--- config.mk ---
export PLATFORM = asap7
export DESIGN_NAME = ahb_ram_ctrl
export DESIGN_NICKNAME = d
export VERILOG_FILES = /design/src/rtl/ahb_pkg.sv /design/src/rtl/ahb_lane_decode.sv /design/src/rtl/ahb_ram_ctrl.sv
export SDC_FILE = /design/constraint.sdc
export NUM_CORES = 1
export LEC_CHECK = 0
export BUFFER_PORTS_ARGS = -buffer_cell BUFx2_ASAP7_75t_R
export CORE_MARGIN = 1
export CORE_UTILIZATION = 40
export CORNER = BC
export CTS_CLUSTER_SIZE = 24
export DETAILED_ROUTE_END_ITERATION = 8
export PLACE_DENSITY = 0.95
export SKIP_CTS_REPAIR_TIMING = 1
export SLEW_MARGIN = 10
export SYNTH_ARGS = -nofsm -noshare
export SYNTH_HDL_FRONTEND = slang
export SYNTH_SLANG_ARGS = --single-unit
export TNS_END_PERCENT = 20
--- constraint.sdc ---
# times in ps, capacitances in fF
create_clock -name CLK -period 310 [get_ports CLK]
set_clock_uncertainty 20 [all_clocks]
set_input_delay 46.5 -clock CLK [delete_from_list [all_inputs] [get_ports CLK]]
set_output_delay 46.5 -clock CLK [all_outputs]
set_load 2 [all_outputs]
--- src/rtl/ahb_pkg.sv ---
// Purpose : shared AHB-Lite encodings and controller state encoding.
// Latency : n/a (declarations only).
// Backpressure: n/a.
package ahb_pkg;

    // HTRANS encodings
    localparam logic [1:0] HTRANS_IDLE   = 2'b00;
    localparam logic [1:0] HTRANS_BUSY   = 2'b01;
    localparam logic [1:0] HTRANS_NONSEQ = 2'b10;
    localparam logic [1:0] HTRANS_SEQ    = 2'b11;

    // HSIZE encodings; anything above WORD is unsupported by this slave
    localparam logic [2:0] HSIZE_BYTE = 3'd0;
    localparam logic [2:0] HSIZE_HALF = 3'd1;
    localparam logic [2:0] HSIZE_WORD = 3'd2;

    // HRESP encodings
    localparam logic HRESP_OKAY  = 1'b0;
    localparam logic HRESP_ERROR = 1'b1;

    // Words per populated RAM bank
    localparam int BANK_WORDS = 1024;

    typedef enum logic [2:0] {
        ST_IDLE,
        ST_WDATA,
        ST_RDATA,
        ST_RSTALL,
        ST_ERR1,
        ST_ERR2
    } state_t;

endpackage

--- src/rtl/ahb_lane_decode.sv ---
// Purpose : map transfer size and low address bits to a byte-lane mask plus misalignment flag.
// Latency : combinational, zero cycles.
// Backpressure: none; pure decode.
// Ports   : size (HSIZE), addr_lo (HADDR[1:0]) -> mask (byte lanes), misaligned.
module ahb_lane_decode
    import ahb_pkg::*;
(
    input  logic [2:0] size,
    input  logic [1:0] addr_lo,
    output logic [3:0] mask,
    output logic       misaligned
);

    always_comb begin
        mask       = 4'b0000;
        misaligned = 1'b0;
        case (size)
            HSIZE_BYTE: begin
                mask = 4'b0001 << addr_lo;
            end
            HSIZE_HALF: begin
                mask       = 4'b0011 << addr_lo;
                misaligned = addr_lo[0];
            end
            HSIZE_WORD: begin
                mask       = 4'b1111;
                misaligned = |addr_lo;
            end
            // Oversized transfers are rejected by the caller; no lanes here.
            default: ;
        endcase
    end

endmodule

--- src/rtl/ahb_ram_ctrl.sv ---
// Purpose : AHB-Lite slave driving a single-port synchronous RAM_4Kx32 (byte writes, sync reads, errors).
// Latency : zero-wait writes and reads; one wait state for a read directly after a write; 2-cycle ERROR.
// Backpressure: HREADYOUT low only in the read-after-write stall and the first ERROR cycle.
// Ports   : AHB-Lite slave (HSEL/HADDR/HTRANS/HWRITE/HSIZE/HWDATA/HREADY -> HREADYOUT/HRESP/HRDATA),
//           RAM port (RAM_EN/RAM_WE/RAM_A/RAM_Di out, RAM_Do in).
module ahb_ram_ctrl
    import ahb_pkg::*;
#(
    parameter int BLOCKS = 4
) (
    input  logic        CLK,
    input  logic        RST,
    input  logic        HSEL,
    input  logic [31:0] HADDR,
    input  logic [1:0]  HTRANS,
    input  logic        HWRITE,
    input  logic [2:0]  HSIZE,
    input  logic [31:0] HWDATA,
    input  logic        HREADY,
    output logic        HREADYOUT,
    output logic        HRESP,
    output logic [31:0] HRDATA,
    output logic        RAM_EN,
    output logic [3:0]  RAM_WE,
    output logic [12:0] RAM_A,
    output logic [31:0] RAM_Di,
    input  logic [31:0] RAM_Do
);

    localparam logic [13:0] WORD_LIMIT = 14'(BLOCKS * BANK_WORDS);

    state_t      state_q, state_d;
    logic [12:0] addr_q;
    logic [3:0]  mask_q;

    logic [12:0] word_idx;
    logic [3:0]  lane_mask;
    logic        misaligned;
    logic        accept;
    logic        take;
    logic        illegal;

    ahb_lane_decode u_lane_decode (
        .size       (HSIZE),
        .addr_lo    (HADDR[1:0]),
        .mask       (lane_mask),
        .misaligned (misaligned)
    );

    assign word_idx = HADDR[14:2];
    assign accept   = HSEL & HREADY & ((HTRANS == HTRANS_NONSEQ) | (HTRANS == HTRANS_SEQ));
    // A new address phase is never taken while this slave itself is holding the bus low.
    assign take     = accept & (state_q != ST_RSTALL) & (state_q != ST_ERR1);
    assign illegal  = (HSIZE > HSIZE_WORD) | misaligned
                    | ({1'b0, word_idx} >= WORD_LIMIT) | (|HADDR[31:15]);

    always_ff @(posedge CLK or posedge RST) begin
        if (RST) begin
            state_q <= ST_IDLE;
            addr_q  <= '0;
            mask_q  <= '0;
        end else begin
            state_q <= state_d;
            // A write's own address is consumed at this edge, so the same register
            // can hold the address of a read accepted during its data phase.
            if (take) begin
                addr_q <= word_idx;
                mask_q <= lane_mask;
            end
        end
    end

    always_comb begin
        state_d = ST_IDLE;
        case (state_q)
            ST_RSTALL: state_d = ST_RDATA;
            ST_ERR1:   state_d = ST_ERR2;
            default: begin
                if (take) begin
                    if (illegal)
                        state_d = ST_ERR1;
                    else if (HWRITE)
                        state_d = ST_WDATA;
                    else if (state_q == ST_WDATA)
                        state_d = ST_RSTALL;
                    else
                        state_d = ST_RDATA;
                end
            end
        endcase
    end

    // Port priority: write data phase, then stalled read, then a fresh read address phase.
    always_comb begin
        RAM_EN = 1'b0;
        RAM_WE = 4'b0000;
        RAM_A  = addr_q;
        RAM_Di = HWDATA;
        if (!RST) begin
            if (state_q == ST_WDATA) begin
                RAM_EN = 1'b1;
                RAM_WE = mask_q;
            end else if (state_q == ST_RSTALL) begin
                RAM_EN = 1'b1;
            end else if (take && !illegal && !HWRITE) begin
                // Issue straight from the bus so the RAM samples at the accepting edge.
                RAM_EN = 1'b1;
                RAM_A  = word_idx;
            end
        end
    end

    always_comb begin
        HREADYOUT = (state_q != ST_RSTALL) && (state_q != ST_ERR1);
        HRESP     = ((state_q == ST_ERR1) || (state_q == ST_ERR2)) ? HRESP_ERROR : HRESP_OKAY;
        HRDATA    = (state_q == ST_RDATA) ? RAM_Do : 32'h0;
    end

endmodule

# Word level (Yosys, flattened, before mapping)
# Index checks and enable logic that the tools add are counted.
# totals
reg_bits	20
elab_cells	54
inputBits	106
# op_classes
shifts	2
n_eq_ne	11
mux	19
order_cmp	2
bitwise_logic	8
reduce_logical	9
# ops
op	n
13-bit two-way mux	4
32-bit two-way mux	1
17-bit OR reduction	1
13-bit >= comparator, second input constant	1
4-bit case mux with 3 select lines	1
3-bit by 2-bit == test with 1-bit output, second input constant	3
4-bit two-way mux	2
3-bit by 1-bit == test with 1-bit output, second input constant	2
3-bit == test, second input constant	2
1-bit two-way mux	6
3-bit two-way mux	2
3-bit case mux with 2 select lines	1
1-bit bitwise AND	4
2-bit == test, second input constant	2
1-bit OR	4
1-bit by 2-bit << shifter with 4-bit output, first input constant	1
2-bit by 2-bit << shifter with 4-bit output, first input constant	1
3-bit by 2-bit greater-than comparator with 1-bit output, second input constant	1
1-bit logical AND	3
3-bit zero test	1
3-bit by 2-bit != test with 1-bit output, second input constant	1
3-bit != test, second input constant	1
1-bit zero test	2
2-bit two-way mux	1
other kinds (3)	3

# Longest topological paths before layout
# Gate-level depths: netlist (run 1).
# depth
word_depth	12
ltp_mapped	6
depth_no_buf	5

# By module
# A second synthesis (run 1) with hierarchy kept.
# unflattened
cells_unflattened	221
hier_area_um2	24.728
# by_module_without_submodules
mod	cells_each	seq_area_each_um2	instances	area_each_um2
ahb_ram_ctrl	203	7.582	1	23.124
ahb_lane_decode	18	0.000	1	1.604

# Worst setup path before layout (run 1)
# OpenSTA, ideal clock, no wires.
# synth_timing
path_type	input-to-output
start	input RST
end	output RAM_A[0]
setup_slack_ps	47.3
arrival_time_ps	196.2
stages	5
t_required_ps	243.5
path_cell_list	INVx1 AND4x1 BUFx2 AND5x1 AOI21x1
# synth_via
elab_chain_cells	1
# synth_lines
item	line_no	rtl
from (decl)	ahb_ram_ctrl.sv:12	input logic RST,
13-bit two-way mux	ahb_ram_ctrl.sv:99	if (!RST) begin
to (decl)	ahb_ram_ctrl.sv:25	output logic [12:0] RAM_A,
# Every way passes these cells.

# Worst setup path after layout (run 1)
# layout_timing
start	register state_q[1]
end	output RAM_EN
# layout_via
elab_chain_cells	9
word_cells_on_any_way	12
classes_between	eq/ne: 4; mux: 4; bitwise: 2; reduce/logical: 2
# layout_lines
item	line_no	rtl
from (decl)	ahb_ram_ctrl.sv:32	state_t state_q, state_d;
from (signal assigned)	ahb_ram_ctrl.sv:63	state_q <= state_d;
3-bit by 2-bit != test with 1-bit output	ahb_ram_ctrl.sv:53	assign take = accept & (state_q != ST_RSTALL) & (state_q != ST_ERR1);
1-bit bitwise AND (2 in series)	ahb_ram_ctrl.sv:53	
1-bit logical AND (2 in series)	ahb_ram_ctrl.sv:105	end else if (take && !illegal && !HWRITE) begin
1-bit two-way mux	ahb_ram_ctrl.sv:105	
1-bit two-way mux	ahb_ram_ctrl.sv:103	end else if (state_q == ST_RSTALL) begin
1-bit two-way mux *	ahb_ram_ctrl.sv:100	if (state_q == ST_WDATA) begin
1-bit two-way mux *	ahb_ram_ctrl.sv:99	
to (decl)	ahb_ram_ctrl.sv:23	output logic RAM_EN,
# Every way passes the cells marked *; elsewhere a longest branch is shown, timed or not.

==> results.yml, run 1 <==
timing:
  fmax_ghz: 3.26
  min_period_ps: 307
  period_share_pct: 98.9
  worst_pin_slew_ps: 80.1
  fin_tns_setup_ps: 0
  relSlewSlack_pct: 75.0
  finalMaxSlewViolations: 0
  rsz0062_at_grt: "yes"
  hold_viol_final: 0
  finalSetupViolations: 0
floorplanning:
  num_io_pins: 190
  initial_core_util_pct: 41.4
  die_w_um: 10.0
  die_area_um2: 101
  dieHeight_um: 10.0
  core-area_um2: 62.6
  rows: 29
final_layout:
  synthToLayoutAreaGrowth_pct: 35.1
  antenna-diode-count: 0
  final_cells: 398
  fin_area_um2: 35.0
  nets: 447
  drive_above_1_share_pct: 56.8
logic_synthesis:
  synth_cells: 232
  synth_top_area_share_pct: 29.3
  yosys.area_share.adder_pct: 0
  synth_xor_area_share_pct: 0
  synth_compound_area_share_pct: 15.5
  synth_cell_type_count: 21
  avgSynthCellArea_um2: 0.112
  ys_ff_latch: 20
  synthFlopType: "DFFASRHQNx1"
  syn_area_um2: 25.9
  synthArstFlopShare_pct: 100
  synthSimpleGateAreaFrac_pct: 38.1
  ys_seq_area_share_pct: 29.3
  synth.most_common_cell: "BUFx2"
  synth_comb_area_leader: "simple AND/OR/NAND/NOR gates"
  synth_top_area_cell: "DFFASRHQNx1"
  synth_common_cells: "43 x BUFx2, 36 x AND2x2, 25 x INVx1, 20 x DFFASRHQNx1, 17 x OA21x2"
  synth_area_leaders: "DFFASRHQNx1 29%, AND2x2 12%, BUFx2 12%"
  ys_warn_count: 1
critical_path:
  rr_worst_depth: 6
  ff2ff_setup_slack_ps: 82
  r2r_end: "addr_q[3]$_DFFE_PP0P_"
  path_cells: "INVx1 -> AND3x1 -> NOR3x1 -> AND5x1 -> OA21x2 -> BUFx2"
  worstPathArrival_ps: 240
  startpoint_type: "flip-flop"
  critPathMaxStageDelay_ps: 53
  worstSetupPathType: "flip-flop to output pin"
  required_ps: 244
  crit_buf_inv: 2
  critPathMaxFanout: 17
  critPathTopFamily: "simple AND/OR/NAND/NOR gates"
  reg2reg_from: "state_q[1]$_DFF_PP0_"
  cp_slowest_cell: "DFFASRHQNx1"
  end_kind: "output pin"
drt:
  via_per_inst: 6.06
  wl_um: 686
  detail-route-antenna-nets: 0
  dr_total_vias: 2412
  drt_iter0_markers: 82
  routed-wl-m4_um: 111
  drt-pass1-iter-count: 2
  detail_route.wl_per_cell_um: 1.72
  m3_length_um: 297
  drt-m2-wl_um: 237
  drc_errors: 0
  top_layer: "M6"
clock_network:
  cts-buffers-inserted: 3
  clkSinkCount: 20
  cts_root_buf: "BUFx2"
  clock_latency_ps: 34
  clk_pin_slew_worst_paths_ps: 28
  clock_path_buffers: 2
  cts_max_level: 1
  cts_tree: "done"
pwr:
  power_frac_clock_pct: 9.9
  p_sw_mw: 0.173
  peakVddDrop_mv: 2.52
  power_frac_comb_pct: 48.8
  leakage_nw: 20.2
  powerDensity_mw_per_mm2: 13500
  power_mw: 0.472
  p_int_mw: 0.299
  sw_frac_of_total_pct: 36.7
  seqPwrFrac_pct: 41.3
placement:
  hpwlAfterDp_um: 582
  gp_congestion: 0.519
  place_inst: 394
  post_dp_cell_area_um2: 34.7
  port_buffers: 124
global_routing:
  track_usage_pct: 7.92
  grt_pass1_wl_um: 1050
  grt_pass1_vias: 2300
  grt-ovfl-total: 0
  grt_max_degree: 33
min_path:
  worstHoldEndpoint: "addr_q[1]$_DFFE_PP0P_"
  hold_class: "input pin to flip-flop"
  hp-start: "HADDR[3]"
  min_path_cells: 2
status:
  outcome: "finished clean"
job:
  drv_cap: 0
## layout make-up
class | count | area, µm²
multi-input cells | 142 | 13.9
tie cells | 20 | 0.875
fillers | 357 | 27.6
flip-flops and latches | 20 | 7.58
inverters | 25 | 1.09
clock inverters | 1 | 0.0729
clock buffers | 3 | 0.219
well taps | 58 | 1.69
repair buffers | 129 | 9.54
## logic make-up after synthesis
kind of cell	after synthesis
simple gates	104
flops	20
buf+inv	69
compound gates	38
other cells	1
## flip-flops by register name, summed over array words and instances (netlist names)
signal,cells
addr_q,13
mask_q,4
state_q,3
## worst max path at each step
stage | to | start | slack, ps | cells after the start
final | RAM_EN | state_q[1]$_DFF_PP0_ | 3 | 6
after global routing | RAM_EN | state_q[2]$_DFF_PP0_ | -5 | 6
after CTS | RAM_EN | state_q[2]$_DFF_PP0_ | -3 | 6
after detailed placement | RAM_A[11] | HADDR[21] | 17 | 8
after global placement | RAM_A[11] | HADDR[21] | 16 | 8
after floorplan | RAM_A[0] | RST | 47 | 5
## placed cells by master (no fill, tap or decap), drive strengths merged, types with 9 or more instances in the layout
cell       instances
OR3               10
BUF              132
AOI21             13
OA21              17
DFFASRHQN         20
AND2              36
AND5              15
NAND2             15
TIEHI             20
NOR2               9
INV               26
## power by group through the flow
stage / clock network, mW / logic (mW) / registers (mW)
2_1_floorplan: 0 / 0.170 / 0.194
3_3_place_gp: 0 / 0.228 / 0.197
3_5_place_dp: 0 / 0.231 / 0.198
4_1_cts: 0.0482 / 0.232 / 0.195
5_1_grt: 0.0506 / 0.242 / 0.198
6_report: 0.0469 / 0.230 / 0.195
## through the flow
step / utilization, % / worst slack [ps] / hold WS [ps]
finish: 55.9 / 3.37 / 3.57
global route: 55.9 / -5.15 / 2.49
CTS: 55.8 / -3.01 / 3.41
detailed placement: 55.4 / 16.8 / 28.5
global placement: 55.4 / 16.2 / 28.2
floorplan: - / 47.3 / 26.9
## per-layer routing
layer | vias to the layer above | track usage, %
M2 | 1195 | 15.6
M3 | 178 | 15.8
M4 | 90 | 4.37
M1 | 939 | -
M7 | - | 0
M5 | 10 | 2.60
M6 | 0 | 0.524
No activity file was read; power rests on OpenSTA's default activity.
==> run 2: changes to the inputs <==
CTS_BUF_LIST = BUFx4_ASAP7_75t_R BUFx8_ASAP7_75t_R   (was not set)
clock period = 330 ps   (was 310 ps; I/O delays follow)
==> results.yml, run 2 (synthesized netlist as in run 1, its figures left out) <==
critical_path:
  rr_worst_depth: 6
  r2r_end: "addr_q[4]$_DFFE_PP0P_"
  worstSetupPathType: "flip-flop to output pin"
  crit_buf_inv: 2
  worstPathArrival_ps: 251
  critPathTopFamily: "simple AND/OR/NAND/NOR gates"
  reg2reg_from: "state_q[2]$_DFF_PP0_"
  critPathMaxStageDelay_ps: 56
  critPathMaxFanout: 13
  startpoint_type: "flip-flop"
  path_cells: "INVx1 -> AND3x1 -> OR3x1 -> OR4x2 -> AND2x2 -> BUFx2"
  ff2ff_setup_slack_ps: 99
  cp_slowest_cell: "DFFASRHQNx1"
  required_ps: 261
  end_kind: "output pin"
clock_network:
  clkSinkCount: 20
  clock_path_buffers: 2
  cts_root_buf: "BUFx4"
  cts_max_level: 1
  clk_pin_slew_worst_paths_ps: 19
  cts_tree: "done"
  clock_latency_ps: 39
  cts-buffers-inserted: 3
drt:
  drt_iter0_markers: 65
  via_per_inst: 6.07
  drc_errors: 0
  dr_total_vias: 2403
  wl_um: 689
  detail-route-antenna-nets: 0
  drt-pass1-iter-count: 2
  detail_route.wl_per_cell_um: 1.74
final_layout:
  final_cell_mix: "124 x BUFx2, 36 x AND2x2, 25 x INVx1"
  antenna-diode-count: 0
  drive_above_1_share_pct: 56.2
  top_register: "addr_q"
  nets: 445
  largest_register_ffs: 13
  reg_top3: "addr_q: 13 flops, mask_q: 4 flops, state_q: 3 flops"
  synthToLayoutAreaGrowth_pct: 34.5
  final_cells: 396
  final_common_cell: "BUFx2"
placement:
  port_buffers: 124
  hpwlAfterDp_um: 576
  gp_congestion: 0.518
  place_inst: 392
global_routing:
  grt_max_degree: 33
  use_m4_pct: 5.02
  track_usage_pct: 7.98
  grt-ovfl-total: 0
  grt.m2_usage_pct: 15.4
  grt.busiest_layer: "M3"
  grt_pass1_vias: 2313
  m3_usage_pct: 15.6
  grt_pass1_wl_um: 1060
status:
  outcome: "finished clean"
pwr:
  powerDensity_mw_per_mm2: 13000
  leakage_nw: 19.8
  power_mw: 0.454
  peakVddDrop_mv: 2.57
timing:
  relSlewSlack_pct: 58.1
  period_share_pct: 97.2
  worst_pin_slew_ps: 134
  finalSetupViolations: 0
  fmax_ghz: 3.12
  rsz0062_at_grt: "no"
  min_period_ps: 321
  finalMaxSlewViolations: 0
  hold_viol_final: 0
  fin_tns_setup_ps: 0
job:
  drv_cap: 0
floorplanning:
  core-area_um2: 62.6
  rows: 29
  die_area_um2: 101
  num_io_pins: 190
  initial_core_util_pct: 41.4
  die_w_um: 10.0
  dieHeight_um: 10.0
min_path:
  min_path_cells: 2
  hold_class: "input pin to flip-flop"
  hp-start: "HADDR[2]"
  worstHoldEndpoint: "addr_q[0]$_DFFE_PP0P_"
[run 2: cell types whose count changed in the layout (fill, tap and decap cells not counted)]
cell,change
BUFx3,-1
BUFx6f,-1
AND3x1,+1
AND3x2,-1
BUFx2,-3
BUFx4,+3
[run 2: how the worst max path moves through the flow]
stage,depth (start not counted),end,startpoint
finish,6,RAM_A[12],state_q[2]$_DFF_PP0_
global route,6,RAM_A[12],state_q[2]$_DFF_PP0_
CTS,6,RAM_A[12],state_q[2]$_DFF_PP0_
detailed placement,7,RAM_A[12],HADDR[21]
global placement,7,RAM_A[12],HADDR[21]
floorplan,5,RAM_A[0],RST
[run 2: where the power goes]
part | total [mW] | switching (mW) | internal [mW]
Sequential | 0.183 | 0.0366 | 0.146
Clock | 0.0548 | 0.0313 | 0.0235
Combinational | 0.216 | 0.0959 | 0.120
[run 2: per-layer routing]
metal  vias up  routed length, µm
M5          10                 44
M1         935                  -
M2        1176                227
M6           0                  1
M3         190                291
M7           -                  0
M4          92                123
[run 2: worst register-to-register path, stage delays in order (launching register included)]
cell and delay, ps:
DFFASRHQNx1 56, INVx1 12, AND3x1 24, OR3x1 28, BUFx3 31, NAND2x1 32
OA21x2 18
[run 2: area by class of cell]
cell class,instances,area [µm²]
clock buffers,3,0.306
multi-input cells,142,13.9
repair buffers,127,9.30
flip-flops and latches,20,7.58
well taps,58,1.69
tie cells,20,0.875
clock inverters,1,0.0729
fillers,361,27.8
inverters,25,1.09
[run 2: metrics by stage]
step                util (%)  hold slack, ps  area [µm²]  setup slack (ps)
floorplan                  -            26.9        26.7              61.3
global placement        55.0            28.3        34.4              23.0
detailed placement      55.0            28.1        34.4              22.6
CTS                     55.6            3.39        34.8              8.45
global route            55.6            2.54        34.8              1.34
finish                  55.6            2.93        34.8              9.35
==> run 3: changes to the inputs <==
PLACE_DENSITY = 0.9   (was 0.95)
==> results.yml, run 3 (synthesized netlist as in run 1, its figures left out) <==
timing:
  hold_viol_final: 0
  min_period_ps: 328
  relSlewSlack_pct: 58.4
  finalMaxSlewViolations: 0
  finalSetupViolations: 0
  fmax_ghz: 3.05
  period_share_pct: 99.5
  hold_ws_ps: 2.72
  worst_pin_slew_ps: 133
  rsz0062_at_grt: "yes"
  fin_tns_setup_ps: 0
clock_network:
  clock_latency_ps: 39
  cts_max_level: 1
  cts-buffers-inserted: 3
  cts_root_buf: "BUFx4"
  cts_tree: "done"
  clk_pin_slew_worst_paths_ps: 19
  clock_path_buffers: 2
  clkSinkCount: 20
placement:
  place_inst: 392
  gp_congestion: 0.544
  port_buffers: 124
  hpwlAfterDp_um: 557
  post_dp_cell_area_um2: 34.4
global_routing:
  grt-ovfl-total: 0
  grt_max_degree: 33
  track_usage_pct: 7.85
  grt_pass1_wl_um: 1040
  grt_pass1_vias: 2322
critical_path:
  worstPathArrival_ps: 259
  worstSetupPathType: "flip-flop to output pin"
  critPathMaxFanout: 13
  reg2reg_from: "state_q[2]$_DFF_PP0_"
  end_kind: "output pin"
  required_ps: 261
  cp-startpoint: "state_q[2]$_DFF_PP0_"
  startpoint_type: "flip-flop"
pwr:
  power_mw: 0.456
  peakVddDrop_mv: 2.57
  leakage_nw: 19.9
  powerDensity_mw_per_mm2: 13000
floorplanning:
  core-area_um2: 62.6
  rows: 29
  die_area_um2: 101
  num_io_pins: 190
  dieHeight_um: 10.0
  die_w_um: 10.0
  initial_core_util_pct: 41.4
final_layout:
  final_cells: 396
  largest_register_ffs: 13
  synthToLayoutAreaGrowth_pct: 35.0
  regArea_um2: 7.58
  reg_top3: "addr_q: 13 flops, mask_q: 4 flops, state_q: 3 flops"
  drive_above_1_share_pct: 56.5
  final_common_cell: "BUFx2"
  multiInputGateArea_um2: 14.0
  n_fill_cell: 346
  fin_area_um2: 34.9
  final_cell_mix: "124 x BUFx2, 36 x AND2x2, 25 x INVx1"
  nets: 445
  antenna-diode-count: 0
  top_register: "addr_q"
drt:
  drc_errors: 0
  via_per_inst: 6.06
  wl_um: 664
  detail-route-antenna-nets: 0
  dr_total_vias: 2398
  drt_iter0_markers: 47
  drt-pass1-iter-count: 4
  detail_route.wl_per_cell_um: 1.68
status:
  outcome: "finished clean"
job:
  drv_cap: 0
min_path:
  hp-start: "HADDR[11]"
  hold_class: "input pin to flip-flop"
run 3: worst max-delay path: stages, from the launching register on:
cell and delay (ps):
DFFASRHQNx1 56, INVx1 12, AND3x1 28, OR3x1 29, OR4x2 51, AND2x2 24, BUFx2 15
run 3: path summary, 6_finish.rpt:
kind                       cells after the start  slack [ps]                endpoint
max reg2reg                                    6         100   mask_q[1]$_DFFE_PP0P_
min                                            2           3   addr_q[9]$_DFFE_PP0P_
min in group asynchronous                      3          13   mask_q[1]$_DFFE_PP0P_
max in group asynchronous                      3         263   addr_q[7]$_DFFE_PP0P_
max                                            6           2               RAM_A[12]
min reg2reg                                    2          30  addr_q[12]$_DFFE_PP0P_
run 3: report_power, final:
part           switching, mW  leakage (nW)  internal [mW]  total [mW]
clock                 0.0316         0.277         0.0235      0.0551
sequential            0.0372          2.40          0.146       0.183
combinational         0.0967          17.2          0.121       0.217
run 3: routing by layer:
metal,wire length (µm),GRT usage (%),share of wire (%)
M7,0,0,0
M6,7,0.982,1.1
M5,76,5.19,11
M4,81,2.08,12
M3,285,15.0,43
M2,214,15.8,32
run 3: area by class of cell:
type	instances	area share, %
clock inverters	1	0.209
repair buffers	127	26.6
inverters	25	3.13
flip-flops and latches	20	21.7
clock buffers	3	0.876
multi-input cells	142	40.1
well taps	58	4.84
tie cells	20	2.50
run 3: metrics by stage:
step	utilization [%]	worst slack, ps
global placement	55.0	23.5
finish	55.8	1.71
CTS	55.6	5.87
floorplan	-	61.3
global route	55.8	-4.35
detailed placement	55.0	23.0
